==> src/rtl/multiplier_axi4_lite_slave_if.sv <==
`default_nettype none
// ============================================================================
// Module  : multiplier_axi4_lite_slave_if
// Brief   : AXI4-Lite bus bundle for the shift-add multiplier slave, with
//           master (bus driver) and slave (register block) views.
// Revision: 1.0 - initial release
// ============================================================================
interface multiplier_axi4_lite_slave_if #(
  parameter int C_S_AXI_ADDR_WIDTH = 32
);
  logic [C_S_AXI_ADDR_WIDTH-1:0] S_AXI_AWADDR;
  logic                          S_AXI_AWVALID;
  logic                          S_AXI_AWREADY;
  logic [31:0]                   S_AXI_WDATA;
  logic [3:0]                    S_AXI_WSTRB;
  logic                          S_AXI_WVALID;
  logic                          S_AXI_WREADY;
  logic [1:0]                    S_AXI_BRESP;
  logic                          S_AXI_BVALID;
  logic                          S_AXI_BREADY;
  logic [C_S_AXI_ADDR_WIDTH-1:0] S_AXI_ARADDR;
  logic                          S_AXI_ARVALID;
  logic                          S_AXI_ARREADY;
  logic [31:0]                   S_AXI_RDATA;
  logic [1:0]                    S_AXI_RRESP;
  logic                          S_AXI_RVALID;
  logic                          S_AXI_RREADY;

  modport master (
    output S_AXI_AWADDR, S_AXI_AWVALID, S_AXI_WDATA, S_AXI_WSTRB, S_AXI_WVALID,
           S_AXI_BREADY, S_AXI_ARADDR, S_AXI_ARVALID, S_AXI_RREADY,
    input  S_AXI_AWREADY, S_AXI_WREADY, S_AXI_BRESP, S_AXI_BVALID,
           S_AXI_ARREADY, S_AXI_RDATA, S_AXI_RRESP, S_AXI_RVALID
  );

  modport slave (
    input  S_AXI_AWADDR, S_AXI_AWVALID, S_AXI_WDATA, S_AXI_WSTRB, S_AXI_WVALID,
           S_AXI_BREADY, S_AXI_ARADDR, S_AXI_ARVALID, S_AXI_RREADY,
    output S_AXI_AWREADY, S_AXI_WREADY, S_AXI_BRESP, S_AXI_BVALID,
           S_AXI_ARREADY, S_AXI_RDATA, S_AXI_RRESP, S_AXI_RVALID
  );
endinterface
`default_nettype wire

==> src/rtl/multiplier_axi4_lite_slave.sv <==
`default_nettype none
// ============================================================================
// Module  : multiplier_axi4_lite_slave
// Brief   : AXI4-Lite register block around a sequential unsigned shift-add
//           multiplier (A, B, START/busy, P, DONE). Only address bits [4:2]
//           are decoded. Optional macro MULT_SLVERR_EN makes unmapped
//           offsets answer SLVERR instead of OKAY.
// Revision: 1.0 - initial release
// ============================================================================
module multiplier_axi4_lite_slave #(
  parameter int C_S_AXI_ADDR_WIDTH = 32,
  parameter int OP_W               = 16
) (
  input  wire logic                           S_AXI_ACLK,
  input  wire logic                           S_AXI_ARESET,
  multiplier_axi4_lite_slave_if.slave         s_axi
);

  localparam int              P_W       = 2 * OP_W;
  localparam int              CNT_W     = $clog2(OP_W + 1);
  localparam logic [CNT_W-1:0] LAST_IT  = CNT_W'(OP_W - 1);
  localparam logic [2:0]      IDX_A     = 3'd0;
  localparam logic [2:0]      IDX_B     = 3'd1;
  localparam logic [2:0]      IDX_START = 3'd2;
  localparam logic [2:0]      IDX_P     = 3'd3;
  localparam logic [2:0]      IDX_DONE  = 3'd4;
  localparam logic [1:0]      RESP_OKAY = 2'b00;
`ifdef MULT_SLVERR_EN
  localparam logic [1:0]      RESP_ERR  = 2'b10;
`endif

  typedef enum logic [1:0] {S_IDLE = 2'd0, S_RUN = 2'd1, S_FIN = 2'd2} state_t;

  // AXI side registers
  logic              awready_q, bvalid_q, arready_q, rvalid_q;
  logic [1:0]        bresp_q, rresp_q;
  logic [31:0]       rdata_q;
  logic [OP_W-1:0]   a_q, b_q;

  // Multiplier registers
  state_t            state_q, state_d;
  logic [P_W-1:0]    mcand_q, mcand_d, p_q, p_d;
  logic [OP_W-1:0]   mplier_q, mplier_d;
  logic [CNT_W-1:0]  cnt_q, cnt_d;
  logic              done_q, done_d;

  logic              wr_hs, rd_hs, start_req, busy;
  logic [2:0]        wr_idx, rd_idx;
  logic [1:0]        wr_resp, rd_resp;
  logic [31:0]       rd_val;
  logic              unused_ok;

  assign s_axi.S_AXI_AWREADY = awready_q;
  assign s_axi.S_AXI_WREADY  = awready_q;
  assign s_axi.S_AXI_BVALID  = bvalid_q;
  assign s_axi.S_AXI_BRESP   = bresp_q;
  assign s_axi.S_AXI_ARREADY = arready_q;
  assign s_axi.S_AXI_RVALID  = rvalid_q;
  assign s_axi.S_AXI_RDATA   = rdata_q;
  assign s_axi.S_AXI_RRESP   = rresp_q;

  // Handshakes complete on the edge where the one-cycle ready pulse meets valid
  assign wr_hs     = awready_q & s_axi.S_AXI_AWVALID & s_axi.S_AXI_WVALID;
  assign rd_hs     = arready_q & s_axi.S_AXI_ARVALID;
  assign wr_idx    = s_axi.S_AXI_AWADDR[4:2];
  assign rd_idx    = s_axi.S_AXI_ARADDR[4:2];
  assign start_req = wr_hs & (wr_idx == IDX_START) & s_axi.S_AXI_WDATA[0];
  assign busy      = (state_q == S_RUN);

  // Address/data bits outside the decoded field are intentionally ignored
  assign unused_ok = &{1'b0, s_axi.S_AXI_AWADDR, s_axi.S_AXI_ARADDR,
                       s_axi.S_AXI_WDATA, s_axi.S_AXI_WSTRB};

`ifdef MULT_SLVERR_EN
  assign wr_resp = (wr_idx > IDX_DONE) ? RESP_ERR : RESP_OKAY;
  assign rd_resp = (rd_idx > IDX_DONE) ? RESP_ERR : RESP_OKAY;
`else
  assign wr_resp = RESP_OKAY;
  assign rd_resp = RESP_OKAY;
`endif

  // Byte-lane merge of write data into an operand register
  function automatic logic [OP_W-1:0] merge_bytes(input logic [OP_W-1:0] old_v,
                                                  input logic [31:0]     data,
                                                  input logic [3:0]      strb);
    logic [OP_W-1:0] res;
    res = old_v;
    for (int i = 0; i < OP_W; i++) begin
      if (strb[i/8]) res[i] = data[i];
    end
    return res;
  endfunction

  // Read data mux; unmapped offsets read as zero
  always_comb begin
    rd_val = '0;
    case (rd_idx)
      IDX_A:     rd_val = 32'(a_q);
      IDX_B:     rd_val = 32'(b_q);
      IDX_START: rd_val = {31'd0, busy};
      IDX_P:     rd_val = 32'(p_q);
      IDX_DONE:  rd_val = {31'd0, done_q};
      default:   rd_val = '0;
    endcase
  end

  // AXI write/read channels and the A/B operand registers
  always_ff @(posedge S_AXI_ACLK) begin
    if (S_AXI_ARESET) begin
      awready_q <= 1'b0;
      bvalid_q  <= 1'b0;
      bresp_q   <= RESP_OKAY;
      arready_q <= 1'b0;
      rvalid_q  <= 1'b0;
      rdata_q   <= '0;
      rresp_q   <= RESP_OKAY;
      a_q       <= '0;
      b_q       <= '0;
    end else begin
      awready_q <= ~awready_q & ~bvalid_q & s_axi.S_AXI_AWVALID & s_axi.S_AXI_WVALID;
      if (wr_hs) begin
        bvalid_q <= 1'b1;
        bresp_q  <= wr_resp;
        if (wr_idx == IDX_A) a_q <= merge_bytes(a_q, s_axi.S_AXI_WDATA, s_axi.S_AXI_WSTRB);
        if (wr_idx == IDX_B) b_q <= merge_bytes(b_q, s_axi.S_AXI_WDATA, s_axi.S_AXI_WSTRB);
      end else if (bvalid_q && s_axi.S_AXI_BREADY) begin
        bvalid_q <= 1'b0;
      end

      arready_q <= ~arready_q & ~rvalid_q & s_axi.S_AXI_ARVALID;
      if (rd_hs) begin
        rvalid_q <= 1'b1;
        rdata_q  <= rd_val;
        rresp_q  <= rd_resp;
      end else if (rvalid_q && s_axi.S_AXI_RREADY) begin
        rvalid_q <= 1'b0;
      end
    end
  end

  // Multiplier state and datapath registers
  always_ff @(posedge S_AXI_ACLK) begin
    if (S_AXI_ARESET) begin
      state_q  <= S_IDLE;
      mcand_q  <= '0;
      mplier_q <= '0;
      p_q      <= '0;
      cnt_q    <= '0;
      done_q   <= 1'b0;
    end else begin
      state_q  <= state_d;
      mcand_q  <= mcand_d;
      mplier_q <= mplier_d;
      p_q      <= p_d;
      cnt_q    <= cnt_d;
      done_q   <= done_d;
    end
  end

  // Next state: one shift-add per RUN cycle, START accepted whenever not running
  always_comb begin
    state_d  = state_q;
    mcand_d  = mcand_q;
    mplier_d = mplier_q;
    p_d      = p_q;
    cnt_d    = cnt_q;
    done_d   = done_q;
    case (state_q)
      S_RUN: begin
        if (mplier_q[0]) p_d = p_q + mcand_q;
        mcand_d  = mcand_q << 1;
        mplier_d = mplier_q >> 1;
        cnt_d    = cnt_q + 1'b1;
        if (cnt_q == LAST_IT) state_d = S_FIN;
      end
      S_FIN: begin
        done_d  = 1'b1;
        state_d = S_IDLE;
      end
      default: ;
    endcase
    if (start_req && state_q != S_RUN) begin
      state_d  = S_RUN;
      mcand_d  = P_W'(a_q);
      mplier_d = b_q;
      p_d      = '0;
      cnt_d    = '0;
      done_d   = 1'b0;
    end
  end

endmodule
`default_nettype wire

==> src/flat_wrapper.sv <==
// flat-port wrapper written by rule: the top's interface ports become plain ports
module multiplier_axi4_lite_slave_flat 
#(
  parameter int C_S_AXI_ADDR_WIDTH = 32,
  parameter int OP_W               = 16
)
  (S_AXI_ACLK, S_AXI_ARESET, s_axi_S_AXI_AWADDR, s_axi_S_AXI_AWVALID, s_axi_S_AXI_WDATA, s_axi_S_AXI_WSTRB, s_axi_S_AXI_WVALID, s_axi_S_AXI_BREADY, s_axi_S_AXI_ARADDR, s_axi_S_AXI_ARVALID, s_axi_S_AXI_RREADY, s_axi_S_AXI_AWREADY, s_axi_S_AXI_WREADY, s_axi_S_AXI_BRESP, s_axi_S_AXI_BVALID, s_axi_S_AXI_ARREADY, s_axi_S_AXI_RDATA, s_axi_S_AXI_RRESP, s_axi_S_AXI_RVALID);
  multiplier_axi4_lite_slave_if #(.C_S_AXI_ADDR_WIDTH(C_S_AXI_ADDR_WIDTH)) s_axi_i ();
  input  wire logic S_AXI_ACLK;
  input  wire logic S_AXI_ARESET;
  input wire logic [$bits(s_axi_i.S_AXI_AWADDR)-1:0] s_axi_S_AXI_AWADDR;
  input wire logic [$bits(s_axi_i.S_AXI_AWVALID)-1:0] s_axi_S_AXI_AWVALID;
  input wire logic [$bits(s_axi_i.S_AXI_WDATA)-1:0] s_axi_S_AXI_WDATA;
  input wire logic [$bits(s_axi_i.S_AXI_WSTRB)-1:0] s_axi_S_AXI_WSTRB;
  input wire logic [$bits(s_axi_i.S_AXI_WVALID)-1:0] s_axi_S_AXI_WVALID;
  input wire logic [$bits(s_axi_i.S_AXI_BREADY)-1:0] s_axi_S_AXI_BREADY;
  input wire logic [$bits(s_axi_i.S_AXI_ARADDR)-1:0] s_axi_S_AXI_ARADDR;
  input wire logic [$bits(s_axi_i.S_AXI_ARVALID)-1:0] s_axi_S_AXI_ARVALID;
  input wire logic [$bits(s_axi_i.S_AXI_RREADY)-1:0] s_axi_S_AXI_RREADY;
  output wire logic [$bits(s_axi_i.S_AXI_AWREADY)-1:0] s_axi_S_AXI_AWREADY;
  output wire logic [$bits(s_axi_i.S_AXI_WREADY)-1:0] s_axi_S_AXI_WREADY;
  output wire logic [$bits(s_axi_i.S_AXI_BRESP)-1:0] s_axi_S_AXI_BRESP;
  output wire logic [$bits(s_axi_i.S_AXI_BVALID)-1:0] s_axi_S_AXI_BVALID;
  output wire logic [$bits(s_axi_i.S_AXI_ARREADY)-1:0] s_axi_S_AXI_ARREADY;
  output wire logic [$bits(s_axi_i.S_AXI_RDATA)-1:0] s_axi_S_AXI_RDATA;
  output wire logic [$bits(s_axi_i.S_AXI_RRESP)-1:0] s_axi_S_AXI_RRESP;
  output wire logic [$bits(s_axi_i.S_AXI_RVALID)-1:0] s_axi_S_AXI_RVALID;
  assign s_axi_i.S_AXI_AWADDR = s_axi_S_AXI_AWADDR;
  assign s_axi_i.S_AXI_AWVALID = s_axi_S_AXI_AWVALID;
  assign s_axi_i.S_AXI_WDATA = s_axi_S_AXI_WDATA;
  assign s_axi_i.S_AXI_WSTRB = s_axi_S_AXI_WSTRB;
  assign s_axi_i.S_AXI_WVALID = s_axi_S_AXI_WVALID;
  assign s_axi_i.S_AXI_BREADY = s_axi_S_AXI_BREADY;
  assign s_axi_i.S_AXI_ARADDR = s_axi_S_AXI_ARADDR;
  assign s_axi_i.S_AXI_ARVALID = s_axi_S_AXI_ARVALID;
  assign s_axi_i.S_AXI_RREADY = s_axi_S_AXI_RREADY;
  assign s_axi_S_AXI_AWREADY = s_axi_i.S_AXI_AWREADY;
  assign s_axi_S_AXI_WREADY = s_axi_i.S_AXI_WREADY;
  assign s_axi_S_AXI_BRESP = s_axi_i.S_AXI_BRESP;
  assign s_axi_S_AXI_BVALID = s_axi_i.S_AXI_BVALID;
  assign s_axi_S_AXI_ARREADY = s_axi_i.S_AXI_ARREADY;
  assign s_axi_S_AXI_RDATA = s_axi_i.S_AXI_RDATA;
  assign s_axi_S_AXI_RRESP = s_axi_i.S_AXI_RRESP;
  assign s_axi_S_AXI_RVALID = s_axi_i.S_AXI_RVALID;
  multiplier_axi4_lite_slave #(.C_S_AXI_ADDR_WIDTH(C_S_AXI_ADDR_WIDTH), .OP_W(OP_W)) u_core (.S_AXI_ACLK(S_AXI_ACLK), .S_AXI_ARESET(S_AXI_ARESET), .s_axi(s_axi_i));
endmodule
==> config.mk <==
export PLATFORM = asap7
export DESIGN_NAME = multiplier_axi4_lite_slave_flat
export DESIGN_NICKNAME = d
export VERILOG_FILES = /design/src/rtl/multiplier_axi4_lite_slave_if.sv /design/src/rtl/multiplier_axi4_lite_slave.sv /design/src/flat_wrapper.sv
export SDC_FILE = /design/constraint.sdc
export NUM_CORES = 1
export LEC_CHECK = 0
export BUFFER_PORTS_ARGS = -buffer_cell BUFx4_ASAP7_75t_R
export CORE_UTILIZATION = 45
export CORNER = WC
export CTS_BUF_LIST = BUFx4_ASAP7_75t_R BUFx8_ASAP7_75t_R
export CTS_CLUSTER_DIAMETER = 40
export CTS_CLUSTER_SIZE = 14
export DETAILED_ROUTE_END_ITERATION = 8
export PLACE_DENSITY = 0.75
export SETUP_SLACK_MARGIN = 20.0
export SLEW_MARGIN = 20
export SYNTH_ARGS = -nofsm -noshare
export SYNTH_HDL_FRONTEND = slang
export SYNTH_SLANG_ARGS = --single-unit
export TNS_END_PERCENT = 30
==> constraint.sdc <==
# times in ps, capacitances in fF
create_clock -name S_AXI_ACLK -period 910 [get_ports S_AXI_ACLK]
set_input_delay 91 -clock S_AXI_ACLK [delete_from_list [all_inputs] [get_ports S_AXI_ACLK]]
set_output_delay 91 -clock S_AXI_ACLK [all_outputs]
set_load 1 [all_outputs]
# Word-level counts from Yosys, hierarchy flattened
# Cells that the tools add are included.
[op_classes]
addsub = 2
n_eq_ne = 12
n_mux = 12
bitwise_logic = 14
n_reduce_logical = 18
[ops]
columns = ["operator", "count"]
rows = [
  ["$pmux W32 S5", 1],
  ["$mux W16", 4],
  ["$add A32 B32 Y32", 1],
  ["$reduce_and A3 Y1", 4],
  ["$and A1 B1 Y1", 10],
  ["$eq A3 B2 Y1 const B", 3],
  ["$reduce_bool A2 Y1", 4],
  ["$eq A3 B1 Y1 const B", 2],
  ["$logic_not A3 Y1", 2],
  ["$reduce_and A2 Y1", 3],
  ["$add A5 B1 Y5 const B", 1],
  ["$eq A5 B4 Y1 const B", 1],
  ["$mux W1", 5],
  ["$not A1 Y1", 4],
  ["$pmux W2 S2", 1],
  ["$eq A3 B3 Y1 const B", 1],
  ["$logic_and A1 B1 Y1", 3],
  ["$ne A3 B3 Y1 const B", 1],
  ["$reduce_bool A3 Y1", 1],
  ["$eq A2 B1 Y1 const B", 1],
  ["$eq A2 B2 Y1 const B", 1],
  ["$mux W2", 1],
  ["$ne A2 B1 Y1 const B", 1],
  ["$ne A2 B2 Y1 const B", 1],
  ["$reduce_or A2 Y1", 1],
]
[word_totals]
register_bits = 156
in_bits = 107
output_inout_bits = 41
wordCells = 75

# Depth between registers and ports, before layout
# Gate-level depths: netlist (run 1).
[logic_depth]
word_depth = 7
mapped_depth = 11
ltp_nobuf = 10

# Worst setup path before layout (run 1)
# Ideal clock, no wire load.
[synth_path]
kind = "register to register"
start = "register u_core.mcand_q[0]"
end = "register u_core.p_q[22]"
setup_time_ps = 29.5
arrival_ps = 523.8
required_time_ps = 880.5
path_slack_ps = 356.7
path_stages_with_launch = 11
n_path_buf = 0
period_less_slack_ps = 553.3
cell_sequence = "DFFHQNx1 NOR2x1 FAx1 OAI21x1 AO221x1 AO31x2 AO31x2 AOI211x1 XNOR2x2 OAI21x1 AND3x1"
[synth_via]
elab_chain_cells = 1
[synth_lines]
columns = ["item", "line_no", "rtl"]
rows = [
  ["from (decl)", "multiplier_axi4_lite_slave.sv:42", "logic [P_W-1:0] mcand_q, mcand_d, p_q, p_d;"],
  ["from (signal assigned)", "multiplier_axi4_lite_slave.sv:152", "mcand_q <= mcand_d;"],
  ["$add A32 B32 Y32", "multiplier_axi4_lite_slave.sv:170", "if (mplier_q[0]) p_d = p_q + mcand_q;"],
  ["to (signal assigned)", "multiplier_axi4_lite_slave.sv:154", "p_q <= p_d;"],
  ["to (decl)", "multiplier_axi4_lite_slave.sv:42", ""],
]
# Every way passes these cells.
# A chain may end at the register's enable or synchronous reset.

# Worst setup path after layout (run 1)
[layout_path]
start = "register u_core.state_q[0]"
end = "register u_core.p_q[27]"
[layout_via]
elab_chain_cells = 3
word_cells_on_any_way = 5
cone_classes = "eq/ne: 2; reduce/logical: 3"
[layout_lines]
columns = ["item", "line_no", "rtl"]
rows = [
  ["from (decl)", "multiplier_axi4_lite_slave.sv:41", "state_t state_q, state_d;"],
  ["from (signal assigned)", "multiplier_axi4_lite_slave.sv:151", "state_q <= state_d;"],
  ["$ne A2 B1 Y1", "multiplier_axi4_lite_slave.sv:182", "if (start_req && state_q != S_RUN) begin"],
  ["$logic_and A1 B1 Y1", "multiplier_axi4_lite_slave.sv:182", ""],
  ["$reduce_or A2 Y1 (no source line)", "n/a", ""],
]
# Parallel ways exist; a longest one is shown, timed or not.

==> summary.md, run 1 <==
| Metric | Value |
|---|---|
| Number of warnings reported in the yosys synthesis log | 1 |
| Worst supply voltage drop on vdd | 1110 uV |
| Top cell types by occurrence after synthesis | DFFHQNx1_ASAP7_75t_R (156), BUFx2_ASAP7_75t_R (150), NAND2x1_ASAP7_75t_R (99) |
| Final cell count without fillers | 1288 |
| Timing endpoint of the critical path | u_core.p_q[27] |
| WP data arrival | 701 ps |
| Actual slew at the worst max-slew pin | 238 ps |
| Area share of the leading cell type in the synthesized netlist | 30.6% |
| Maximum number of pins on one net before global-route repair | 40 |
| Hold-fix buffers, CTS | 0 |
| Wirelength per Cell | 2.32 um |
| Mean instance size in the synthesized netlist | 0.124 sq um |
| Worst Hold Margin | 11.5 ps |
| Total CTS buffers | 17 |
| Worst setup SP type | register |
| Final critical-path share of the clock period | 66.5% |
| CTS tree | done |
| Final-report setup violation count | 0 |
| Vias | 10300 |
| Count of boundary I/O pins | 148 |
| CP startpoint | u_core.state_q[0] |
| Maximum net fanout on the critical path | 18 |
| Count of final hold-check violations | 0 |
| Length in cells of the worst reg-to-reg path | 8 |
| Detailed Place HPWL | 2160 um |
| P_leak | 2180 nW |
| Type of the worst setup path | register to register |
| Cell row count | 67 |
| Cell class contributing the biggest share of worst-path delay | simple AND/OR/NAND/NOR gates |
| Vias per cell | 8.01 |
| Post_cts resized | 0 |
| Worst flop-to-flop path startpoint | u_core.state_q[0] |
| Number of detailed-route iterations in the first pass | 4 |
| Port Buf Inserts | 67 |
| Largest clock skew in the final design | 8.55 ps |
| Post-route DRC | 0 |
| # placed instances | 1256 |
| Sum of buffers and inverters on the critical path | 3 |
| Final antenna-violating net count | 0 |
| Sum Neg Setup Slack | 0 ps |
| Global route total overflow | 0 |
| Power density over the cells | 2050 nW/um^2 |
| Top cells by area, synth | DFFHQNx1_ASAP7_75t_R (31%), BUFx2_ASAP7_75t_R (7.3%), OA211x2_ASAP7_75t_R (6.4%) |
| Worst relative slew slack | 25.6% |
| Cell count after synthesis | 1202 |
| Antenna Cells | 0 |
| Total wire length after detailed routing | 2990 um |
| Critical path endpoint category | register |
| Slowest stage cell on the critical path | DFFHQNx1_ASAP7_75t_R |
| Global-route usage over all layers | 8.80% |
| Global placement routability congestion | 0.575 |
| Post-CTS setup buffer count | 0 |
| Min cycle time layout | 605 ps |
| Horizontal extent of the die | 20.2 um |
| Die area | 407 sq um |
| Result of the run | finished, final reports clean |
| Required time of the worst setup path | 1006 ps |
| Series of cell instances along the critical path | INVx1, NAND2x1, NOR2x1, BUFx2, AND2x2, AO221x1, INVx1, AND3x1 |
| Y dimension of the die | 20.2 um |
| Number of DRC markers in iteration 0 | 302 |
| Cell accounting for the most synthesized area | DFFHQNx1_ASAP7_75t_R |
| Clock root buffer master | BUFx4_ASAP7_75t_R |
| Highest clock rate | 1.65 GHz |
| First-pass GRT wire length | 4660 um |
| Clock-pin slew of the registers on the worst-case setup and hold paths | 28 ps |
| Largest stage delay on the critical path | 169 ps |
| Type of the most critical hold path | primary input to register |
| Proportion of layout cells with a drive suffix above 1 | 40.0% |
| Maximum count of clock buffers along a single path | 2 |
| #FFs+latches synth | 156 |
| Fraction of the yosys area taken by sequential cells | 30.6% |
| Endpoint of the worst register-to-register path | u_core.p_q[27] |
| Latest clock arrival within the worst-skew pair | 120 ps |
| CTS H-Tree Depth | 4 |
| Final net count | 1249 |
| CORE AREA | 328 sq um |
| Path length in cells of the critical path | 8 |
| Clock sinks | 156 |
| Most instantiated flip-flop cell in the synthesis netlist | DFFHQNx1_ASAP7_75t_R |
| Post-synthesis async set-or-reset flop share | 0% |
| Number of maximum-capacitance violations | 0 |
| Vias in the first global route | 9308 |
| Number of max-slew violations in the final report | 0 |
| Area growth from synthesis to layout | 3.10% |
| Setup repair after global routing missed its margin | no |
| Post-synthesis instance area | 149 sq um |
| Initial cell density of the core | 45.3% |
| Most prevalent standard cell on the critical path | INVx1_ASAP7_75t_R |
| Number of distinct library cells after synthesis | 46 |
| Setup slack of the most critical reg-to-reg path | 305 ps |
| Most repeated cell in the gate-level netlist after synthesis | DFFHQNx1_ASAP7_75t_R |
-- cells in the final DEF, fill, tap and decap left out, types with 19 or more instances in the layout --
cell	Yosys	layout
AND2x2_ASAP7_75t_R	72	72
AND3x1_ASAP7_75t_R	36	36
AND4x1_ASAP7_75t_R	21	21
AO21x1_ASAP7_75t_R	22	21
AO221x1_ASAP7_75t_R	32	32
AOI21x1_ASAP7_75t_R	19	19
BUFx4_ASAP7_75t_R	0	68
DFFHQNx1_ASAP7_75t_R	156	156
INVx1_ASAP7_75t_R	92	91
NAND2x1_ASAP7_75t_R	99	99
NOR2x1_ASAP7_75t_R	65	65
OA211x2_ASAP7_75t_R	82	82
OA21x2_ASAP7_75t_R	64	64
OAI21x1_ASAP7_75t_R	32	32
OR2x2_ASAP7_75t_R	22	22
OR3x1_ASAP7_75t_R	57	57
XNOR2x2_ASAP7_75t_R	27	27
XOR2x2_ASAP7_75t_R	31	31
-- cell type report --
class                      count  area [sq um]
clock inverter                14          1.97
inverter                      92          4.04
multi-input combinational    786          86.6
clock buffer                  18          3.08
fill                        1577           175
sequential                   156          45.5
tie                            4         0.175
tap                          134          3.91
timing repair buffer          84          8.19
-- kinds of logic after synthesis --
family | after synthesis | share of synthesized area (%)
buffers and inverters | 259 | 11.2
other | 1 | 0.0294
xor gates and xnor gates | 63 | 6.84
and+or+nand+nor | 408 | 25.0
DFF | 156 | 30.6
adders and majority gates | 19 | 1.72
AOI/OAI and AO/OA | 296 | 24.6
-- per-layer routing --
metal  routed length (um)  vias to the layer above  share of wire (%)  GRT usage [%]
M6                      0                        0                  0              0
M3                   1550                      559                 52           18.8
M7                      0                        -                  0              0
M2                   1140                     5733                 38           19.6
M1                      -                     3970                  -              -
M4                    237                       61                7.9           2.30
M5                     58                        0                1.9           1.76
-- registers in the layout, indices dropped and copies added, names as in the netlist, 2 cells and up --
register	cells
u_core.a_q	16
u_core.state_q	2
u_core.mplier_q	16
u_core.s_axi.S_AXI_RDATA	32
u_core.p_q	32
u_core.cnt_q	5
u_core.b_q	16
u_core.mcand_q	32
-- metrics by stage --
step           setup slack, ps  cell area (sq um)  utilization, %  power, mW
2_1_floorplan              357                149               -      0.191
3_3_place_gp               303                148            45.2      0.196
3_5_place_dp               298                148            45.2      0.196
4_1_cts                    289                153            46.7      0.315
5_1_grt                    285                153            46.8      0.322
6_report                   305                153            46.8      0.315
-- where the power goes --
group | internal, mW | leakage, nW | switching [mW]
Sequential | 0.163 | 395 | 0.00305
Combinational | 0.0103 | 1710 | 0.0117
Clock | 0.0581 | 80.1 | 0.0666
-- how the worst min path moves through the flow --
stage / start / to / cells after the start
after floorplan: u_core.s_axi.S_AXI_ARREADY / u_core.s_axi.S_AXI_ARREADY / 1
after global placement: u_core.s_axi.S_AXI_ARREADY / u_core.s_axi.S_AXI_ARREADY / 1
after detailed placement: u_core.s_axi.S_AXI_ARREADY / u_core.s_axi.S_AXI_ARREADY / 1
after CTS: s_axi_S_AXI_ARVALID / u_core.s_axi.S_AXI_ARREADY / 2
after global routing: s_axi_S_AXI_ARVALID / u_core.s_axi.S_AXI_ARREADY / 2
final: s_axi_S_AXI_ARVALID / u_core.s_axi.S_AXI_ARREADY / 2
Note: power is estimated with default switching activity, not from simulation.
==> inputs of run 2 (changes only) <==
--- a/config.mk
+++ b/config.mk
@@ -5,6 +5,7 @@
 export SDC_FILE = /design/constraint.sdc
 export NUM_CORES = 1
 export LEC_CHECK = 0
+export ABC_AREA = 1
 export BUFFER_PORTS_ARGS = -buffer_cell BUFx4_ASAP7_75t_R
 export CORE_UTILIZATION = 45
 export CORNER = WC
==> constraint.sdc (replaced) <==
# times in ps, capacitances in fF
create_clock -name S_AXI_ACLK -period 610 [get_ports S_AXI_ACLK]
set_input_delay 61 -clock S_AXI_ACLK [delete_from_list [all_inputs] [get_ports S_AXI_ACLK]]
set_output_delay 61 -clock S_AXI_ACLK [all_outputs]
set_load 1 [all_outputs]
==> run 2 against run 1 <==
  * First-iteration DRC count decreased by 39%
  * Count of clock-buffer cells in the layout is 1 lower
  * Global-route usage down 0.31 points
  * Non-clock buffer count grew 3
  * Highest routed layer unchanged
==> summary.md, run 2 <==
| Metric | Value |
|---|---|
| Final net count | 1368 (was 1249) |
| Post-synthesis async set-or-reset flop share | 0% (unchanged) |
| Setup repair after global routing missed its margin | no (unchanged) |
| Total M3 wirelength after detailed routing | 1440 um (was 1550 um) |
| Type of the most critical hold path | primary input to register (unchanged) |
| Type of the worst setup path | register to register (unchanged) |
| Post-route DRC | 0 (unchanged) |
| Latest clock arrival within the worst-skew pair | 123 ps (was 120 ps) |
| Post-synthesis instance area | 148 sq um (was 149 sq um) |
| Wirelength per Cell | 1.97 um (was 2.32 um) |
| Count of boundary I/O pins | 148 (unchanged) |
| Area share of the leading cell type in the synthesized netlist | 30.8% (was 30.6%) |
| Clock sinks | 156 (unchanged) |
| Fill cell count | 1560 (was 1577) |
| Highest clock rate | 1.83 GHz (was 1.65 GHz) |
| Largest stage delay on the critical path | 121 ps (was 169 ps) |
| Total power of the final layout | 0.472 mW (was 0.315 mW) |
| P_leak | 2060 nW (was 2180 nW) |
| Most instantiated flip-flop cell in the synthesis netlist | DFFHQNx1_ASAP7_75t_R (unchanged) |
| Largest clock skew in the final design | 10.3 ps (was 8.55 ps) |
| CTS tree | done (unchanged) |
| Min cycle time layout | 548 ps (was 605 ps) |
| Power density over the cells | 3000 nW/um^2 (was 2050 nW/um^2) |
| Dominant combinational cell family by area after synthesis | compound AO/OA/AOI/OAI gates (was simple AND/OR/NAND/NOR gates) |
| Proportion of layout cells with a drive suffix above 1 | 23.7% (was 40.0%) |
| Post_cts resized | 0 (unchanged) |
| #FFs+latches synth | 156 (unchanged) |
| Mean instance size in the synthesized netlist | 0.117 sq um (was 0.124 sq um) |
| Horizontal extent of the die | 20.1 um (was 20.2 um) |
| Total CTS buffers | 17 (unchanged) |
| Maximum net fanout on the critical path | 34 (was 18) |
| Global-route usage over all layers | 8.50% (was 8.80%) |
| Global route total overflow | 0 (unchanged) |
| Top cells by area, synth | DFFHQNx1_ASAP7_75t_R (31%), AOI21x1_ASAP7_75t_R (9.9%), NAND2x1_ASAP7_75t_R (7.9%) (was DFFHQNx1_ASAP7_75t_R (31%), BUFx2_ASAP7_75t_R (7.3%), OA211x2_ASAP7_75t_R (6.4%)) |
| Total wire length after detailed routing | 2770 um (was 2990 um) |
| Fraction of the yosys area taken by sequential cells | 30.8% (was 30.6%) |
| Sum Neg Setup Slack | 0 ps (unchanged) |
| Sequential cell area | 45.5 sq um (unchanged) |
| M2 Wirelength | 1070 um (was 1140 um) |
| Number of DRC markers in iteration 0 | 184 (was 302) |
| First-pass GRT wire length | 4480 um (was 4660 um) |
| Initial cell density of the core | 45.8% (was 45.3%) |
| CORE AREA | 322 sq um (was 328 sq um) |
| Y dimension of the die | 20.1 um (was 20.2 um) |
| Series of cell instances along the critical path | INVx2, NOR2x2, INVx2, NAND2x2, NAND2x2, INVx6, OAI21x1, AOI21x1 (was INVx1, NAND2x1, NOR2x1, BUFx2, AND2x2, AO221x1, INVx1, AND3x1) |
| Fraction of the mapped netlist area in compound gates | 31.5% (was 24.6%) |
| Vias per cell | 7.03 (was 8.01) |
| Die area | 405 sq um (was 407 sq um) |
| Global placement routability congestion | 0.574 (was 0.575) |
| Required time of the worst setup path | 705 ps (was 1006 ps) |
| Worst supply voltage drop on vdd | 1320 uV (was 1110 uV) |
| Wire length on M4 | 215 um (was 237 um) |
| Detailed Place HPWL | 2120 um (was 2160 um) |
| Final-report setup violation count | 0 (unchanged) |
| Most frequent cells in the layout | INVx1_ASAP7_75t_R (227), DFFHQNx1_ASAP7_75t_R (156), NAND2x1_ASAP7_75t_R (134), AOI21x1_ASAP7_75t_R (126), OAI21x1_ASAP7_75t_R (89) (was DFFHQNx1_ASAP7_75t_R (156), NAND2x1_ASAP7_75t_R (99), INVx1_ASAP7_75t_R (91), OA211x2_ASAP7_75t_R (82), AND2x2_ASAP7_75t_R (72)) |
| Worst relative slew slack | 33.4% (was 25.6%) |
| Port Buf Inserts | 67 (unchanged) |
| Cell class contributing the biggest share of worst-path delay | simple AND/OR/NAND/NOR gates (unchanged) |
| Cell accounting for the most synthesized area | DFFHQNx1_ASAP7_75t_R (unchanged) |
| Cell count after synthesis | 1264 (was 1202) |
| Commonest non-fill, non-tap cell in the layout | INVx1_ASAP7_75t_R (was DFFHQNx1_ASAP7_75t_R) |
| Slowest stage cell on the critical path | DFFHQNx1_ASAP7_75t_R (unchanged) |
| WP data arrival | 643 ps (was 701 ps) |
| Top cell types by occurrence after synthesis | INVx1_ASAP7_75t_R (229), DFFHQNx1_ASAP7_75t_R (156), NAND2x1_ASAP7_75t_R (134) (was DFFHQNx1_ASAP7_75t_R (156), BUFx2_ASAP7_75t_R (150), NAND2x1_ASAP7_75t_R (99)) |
| Number of detailed-route iterations in the first pass | 4 (unchanged) |
| Number of maximum-capacitance violations | 0 (unchanged) |
| Actual slew at the worst max-slew pin | 213 ps (was 238 ps) |
| Area fraction in and, or, nand and nor cells after synthesis | 18.8% (was 25.0%) |
| Most repeated cell in the gate-level netlist after synthesis | INVx1_ASAP7_75t_R (was DFFHQNx1_ASAP7_75t_R) |
| Vias | 9872 (was 10300) |
| Count of final hold-check violations | 0 (unchanged) |
| Area growth from synthesis to layout | 6.47% (was 3.10%) |
| Antenna Cells | 0 (unchanged) |
| Sum of buffers and inverters on the critical path | 3 (unchanged) |
| Number of distinct library cells after synthesis | 41 (was 46) |
| CTS H-Tree Depth | 4 (unchanged) |
| Clock root buffer master | BUFx4_ASAP7_75t_R (unchanged) |
| Final antenna-violating net count | 0 (unchanged) |
| Maximum number of pins on one net before global-route repair | 47 (was 40) |
| Clock-pin slew of the registers on the worst-case setup and hold paths | 31 ps (was 28 ps) |
| Worst setup SP type | register (unchanged) |
| Number of warnings reported in the yosys synthesis log | 1 (unchanged) |
| Setup slack of the most critical reg-to-reg path | 62 ps (was 305 ps) |
| Adder-cell share of the synthesized area | 0.405% (was 1.72%) |
| Cell row count | 66 (was 67) |
| Vias in the first global route | 9183 (was 9308) |
| Footprint of the multi-input gates | 82.3 sq um (was 86.6 sq um) |
| Critical path endpoint category | register (unchanged) |
| Number of max-slew violations in the final report | 0 (unchanged) |
| Maximum count of clock buffers along a single path | 2 (unchanged) |
| Final critical-path share of the clock period | 89.8% (was 66.5%) |
| Area share of xor/xnor cells in the synthesized design | 5.00% (was 6.84%) |
| Result of the run | finished, final reports clean (unchanged) |
-- run 2: cell types whose count changed in the layout (fill, tap and decap cells not counted), sizes merged, moves of 20 or more --
| cell | delta |
|---|---|
| AO21 | +32 |
| AOI22 | +31 |
| NOR2 | +27 |
| AOI21 | +107 |
| OAI21 | +57 |
| AND2 | -54 |
| NAND2 | +43 |
| INV | +144 |
| OA21 | -37 |
| OA211 | -28 |
| OR3 | -56 |
| AO221 | -28 |
| AND4 | -20 |
-- run 2: repair_timing --
action,4_1_cts,5_1_grt
hold buffers,6,1
setup buffers,0,0
hold endpoints to repair,20,1
-- run 2: through the flow --
stage | util [%] | instance area [sq um] | setup WS, ps | hold slack (ps) | instances
final | 48.8 | 157 | 62.4 | 10.8 | 1405
after global routing | 48.8 | 157 | 50.0 | 1.71 | 1405
after CTS | 48.8 | 157 | 74.7 | 2.10 | 1404
after detailed placement | 46.7 | 151 | 81.6 | 85.2 | 1366
after global placement | 46.7 | 151 | 80.9 | 86.7 | 1366
after floorplan | - | 148 | 180 | 66.9 | 1267
-- run 2: cells by family after synthesis --
group                    count (synthesis)
flip-flops                             156
AND/OR/NAND/NOR                        301
AO/OA/AOI/OAI                          403
other                                    1
adder cells (fa/ha/maj)                  4
XOR/XNOR                                46
buffers and inverters                  353
-- run 2: layout make-up --
cell class,instances,area share [%]
Multi-Input combinational cell,754,52.3
Clock buffer,17,1.84
Sequential cell,156,28.9
Timing Repair Buffer,87,5.39
Tap cell,132,2.45
Tie cell,4,0.111
Clock inverter,15,2.08
Inverter,240,6.87
-- run 2: per-layer routing --
layer / global-route usage, % / vias to the layer above / part of all wire [%]
M7: 0 / - / 0
M6: 0 / 0 / 0
M5: 1.37 / 0 / 1.2
M4: 2.29 / 48 / 7.8
M3: 18.2 / 421 / 52
M2: 19.1 / 5407 / 39
M1: - / 3996 / -
-- run 2: worst reg2reg max path, stage delays in order (launching register included) --
cell and delay (ps):
DFFHQNx1_ASAP7_75t_R 121, INVx2_ASAP7_75t_R 40, NOR2x2_ASAP7_75t_R 37, INVx2_ASAP7_75t_R 23
NAND2x2_ASAP7_75t_R 67, NAND2x2_ASAP7_75t_R 74, INVx6_ASAP7_75t_R 77, OAI21x1_ASAP7_75t_R 59
AOI21x1_ASAP7_75t_R 24
-- run 2: path summary, 6_finish.rpt --
kind | from | endpoint | cells past startpoint
worst min register to register | u_core.done_q | u_core.done_q | 1
worst min-delay path | s_axi_S_AXI_RREADY | u_core.s_axi.S_AXI_RVALID | 4
worst max-delay path | u_core.state_q[1] | u_core.p_q[28] | 8
worst max register to register | u_core.state_q[1] | u_core.p_q[28] | 8
-- run 2: power by group --
group	leakage (nW)	total (mW)	switching [mW]	internal [mW]
logic	1580	0.0307	0.0151	0.0140
registers	395	0.243	0.000890	0.242
clock network	86.1	0.198	0.111	0.0871
==> inputs of run 3 (changes only) <==
--- a/config.mk
+++ b/config.mk
@@ -7,6 +7,7 @@
 export LEC_CHECK = 0
 export ABC_AREA = 1
 export BUFFER_PORTS_ARGS = -buffer_cell BUFx4_ASAP7_75t_R
+export CORE_MARGIN = 2
 export CORE_UTILIZATION = 45
 export CORNER = WC
 export CTS_BUF_LIST = BUFx4_ASAP7_75t_R BUFx8_ASAP7_75t_R
@@ -14,6 +15,7 @@
 export CTS_CLUSTER_SIZE = 14
 export DETAILED_ROUTE_END_ITERATION = 8
 export PLACE_DENSITY = 0.75
+export REMOVE_ABC_BUFFERS = 1
 export SETUP_SLACK_MARGIN = 20.0
 export SLEW_MARGIN = 20
 export SYNTH_ARGS = -nofsm -noshare
==> run 3 against run 2 <==
  * Final cell count did not move
  * Worst hold slack got worse by 0.21 ps
  * Sequential power barely moved
  * Global-route usage fell by 1.5 points
  * Via count fell by 0.78%
  * Critical endpoint is now u_core.p_q[31]
  * Largest cell class unchanged
  * Wire length rose by 0.14%
  * Clock skew rose by 0.18 ps
  * Setup slack improved by 21 ps
  * Flip-flop and latch count did not move
==> summary.md, run 3 (synthesized netlist as in run 2, its figures left out) <==
| Metric | Value |
|---|---|
| Result of the run | finished, final reports clean (unchanged) |
| Number of DRC markers in iteration 0 | 237 (was 184) |
| Power density over the cells | 2990 nW/um^2 (was 3000 nW/um^2) |
| Vias | 9795 (was 9872) |
| P_leak | 2060 nW (about the same) |
| Clock-pin slew of the registers on the worst-case setup and hold paths | 35 ps (was 31 ps) |
| Count of final hold-check violations | 0 (unchanged) |
| Startpoint of the tightest hold check path | S_AXI_ARESET (was s_axi_S_AXI_RREADY) |
| Clock share of power | 42.0% (about the same) |
| Series of cell instances along the critical path | INVx2, NOR2x2, INVx2, NAND2x2, NAND2x2, INVx6, OAI21x1, AOI21x1 (unchanged) |
| Final-report setup violation count | 0 (unchanged) |
| Final net count | 1368 (unchanged) |
| Type of the most critical hold path | primary input to register (unchanged) |
| CTS H-Tree Depth | 4 (unchanged) |
| Worst setup SP type | register (unchanged) |
| Y dimension of the die | 22.1 um (was 20.1 um) |
| Antenna Cells | 0 (unchanged) |
| Number of detailed-route iterations in the first pass | 4 (unchanged) |
| Maximum count of clock buffers along a single path | 2 (unchanged) |
| CORE AREA | 321 sq um (was 322 sq um) |
| Commonest non-fill, non-tap cell in the layout | INVx1_ASAP7_75t_R (unchanged) |
| Maximum number of pins on one net before global-route repair | 46 (was 47) |
| Vias per cell | 6.97 (was 7.03) |
| Global-route usage over all layers | 7.04% (was 8.50%) |
| Actual slew at the worst max-slew pin | 216 ps (was 213 ps) |
| Global route total overflow | 0 (unchanged) |
| Endpoint of the worst register-to-register path | u_core.p_q[31] (was u_core.p_q[28]) |
| Area growth from synthesis to layout | 6.73% (was 6.47%) |
| CTS tree | done (unchanged) |
| Clock sinks | 156 (unchanged) |
| Sequential share of power | 51.5% (was 51.4%) |
| Highest clock rate | 1.90 GHz (was 1.83 GHz) |
| Required time of the worst setup path | 705 ps (about the same) |
| Min cycle time layout | 527 ps (was 548 ps) |
| Net Sw Frac | 26.8% (was 27.0%) |
| Final antenna-violating net count | 0 (unchanged) |
| Vias in the first global route | 9096 (was 9183) |
| Type of the worst setup path | register to register (unchanged) |
| Proportion of layout cells with a drive suffix above 1 | 23.8% (was 23.7%) |
| Final critical-path share of the clock period | 86.4% (was 89.8%) |
| Number of maximum-capacitance violations | 0 (unchanged) |
| Fill cell count | 1631 (was 1560) |
| Setup repair after global routing missed its margin | no (unchanged) |
| Worst Hold Margin | 10.6 ps (was 10.8 ps) |
| Largest stage delay on the critical path | 119 ps (was 121 ps) |
| WP data arrival | 622 ps (was 643 ps) |
| Largest clock skew in the final design | 10.5 ps (was 10.3 ps) |
| Number of max-slew violations in the final report | 0 (unchanged) |
| Total power of the final layout | 0.471 mW (was 0.472 mW) |
| Most frequent cells in the layout | INVx1_ASAP7_75t_R (226), DFFHQNx1_ASAP7_75t_R (156), NAND2x1_ASAP7_75t_R (134), AOI21x1_ASAP7_75t_R (126), OAI21x1_ASAP7_75t_R (89) (was INVx1_ASAP7_75t_R (227), DFFHQNx1_ASAP7_75t_R (156), NAND2x1_ASAP7_75t_R (134), AOI21x1_ASAP7_75t_R (126), OAI21x1_ASAP7_75t_R (89)) |
| Horizontal extent of the die | 22.1 um (was 20.1 um) |
| Slowest stage cell on the critical path | DFFHQNx1_ASAP7_75t_R (unchanged) |
| Net Switching | 0.126 mW (was 0.127 mW) |
| First-pass GRT wire length | 4480 um (about the same) |
| Post-route DRC | 0 (unchanged) |
| Worst relative slew slack | 32.5% (was 33.4%) |
| Clock root buffer master | BUFx4_ASAP7_75t_R (unchanged) |
| Maximum net fanout on the critical path | 34 (unchanged) |
| Setup slack of the most critical reg-to-reg path | 83 ps (was 62 ps) |
| Cell row count | 66 (unchanged) |
| Combinational group share of total power | 6.5% (about the same) |
| Total wire length after detailed routing | 2770 um (about the same) |
| Internal power | 0.343 mW (about the same) |
| Latest clock arrival within the worst-skew pair | 123 ps (about the same) |
| Count of boundary I/O pins | 148 (unchanged) |
| Total CTS buffers | 17 (unchanged) |
| Length in cells of the worst reg-to-reg path | 8 (unchanged) |
| Worst flop-to-flop path startpoint | u_core.state_q[1] (unchanged) |
| Port Buf Inserts | 67 (unchanged) |
| Critical path endpoint category | register (unchanged) |
| Initial cell density of the core | 46.0% (was 45.8%) |
| Die area | 489 sq um (was 405 sq um) |
| Worst supply voltage drop on vdd | 1190 uV (was 1320 uV) |
| Worst hold stages | 3 (was 4) |
| Global placement routability congestion | 0.570 (was 0.574) |
| Hold-critical path endpoint | u_core.mplier_q[1] (was u_core.s_axi.S_AXI_RVALID) |
| Detailed Place HPWL | 2090 um (was 2120 um) |
| Wirelength per Cell | 1.97 um (about the same) |
[run 3: changes by cell type in the layout (fill, tap and decap cells not counted), sizes merged]
cell,change
CKINVDC,+1
INV,-1
[run 3: area by class of cell]
| type | instances | area (sq um) | share of cell area [%] |
|---|---|---|---|
| multi-input combinational | 754 | 82.3 | 52.2 |
| sequential | 156 | 45.5 | 28.8 |
| inverter | 240 | 10.8 | 6.86 |
| timing repair buffer | 87 | 8.50 | 5.39 |
| tap | 132 | 3.85 | 2.44 |
| clock inverter | 15 | 3.60 | 2.28 |
| clock buffer | 17 | 2.90 | 1.84 |
| tie | 4 | 0.175 | 0.111 |
[run 3: metal layers]
layer  GRT usage [%]  vias up  part of all wire (%)  routed length, um
M1                 -     3996                     -                  -
M2              15.8     5368                    40               1120
M3              14.6      380                    50               1390
M4              2.26       51                   7.8                217
M5              1.41        0                   1.7                 48
M6                 0        0                     0                  0
M7                 0        -                     0                  0
[run 3: power groups by stage]
stage               registers [mW]  clock network (mW)  logic, mW
floorplan                    0.252                   0     0.0166
global placement             0.252                   0     0.0303
detailed placement           0.252                   0     0.0305
CTS                          0.243               0.199     0.0311
global route                 0.243               0.207     0.0325
finish                       0.243               0.198     0.0306
[run 3: stage by stage]
stage | cell area (sq um) | util [%] | setup TNS (ps) | worst slack, ps | instances
after floorplan | 139 | - | -13946 | -262 | 1154
after global placement | 151 | 46.9 | 0 | 103 | 1366
after detailed placement | 151 | 46.9 | 0 | 92.6 | 1366
after CTS | 158 | 49.0 | 0 | 85.2 | 1404
after global routing | 158 | 49.1 | 0 | 57.0 | 1405
final | 158 | 49.1 | 0 | 83.2 | 1405
[run 3: how the worst max path moves through the flow]
stage	end	cells past startpoint	from	slack, ps
floorplan	u_core.p_q[1]	6	u_core.state_q[0]	-262
global placement	u_core.p_q[31]	8	u_core.s_axi.S_AXI_AWREADY	103
detailed placement	u_core.p_q[29]	8	u_core.state_q[1]	93
CTS	u_core.p_q[29]	8	u_core.state_q[1]	85
global route	u_core.p_q[29]	8	u_core.state_q[1]	57
finish	u_core.p_q[31]	8	u_core.state_q[1]	83
[run 3: critical path: cells and delay by family (launching register included)]
family                 cells  cell delay [ps]
AOI/OAI and AO/OA          2               63
buffers and inverters      3              136
and+or+nand+nor            3              165
DFF                        1              119
[run 3: repair_timing]
item | 4_1_cts | 5_1_grt
setup endpoints to repair | 0 | 0
endpoints found under the hold margin | 18 | 1
setup buffers | 0 | 0
hold buffers | 6 | 1
gates resized for setup | 0 | 0
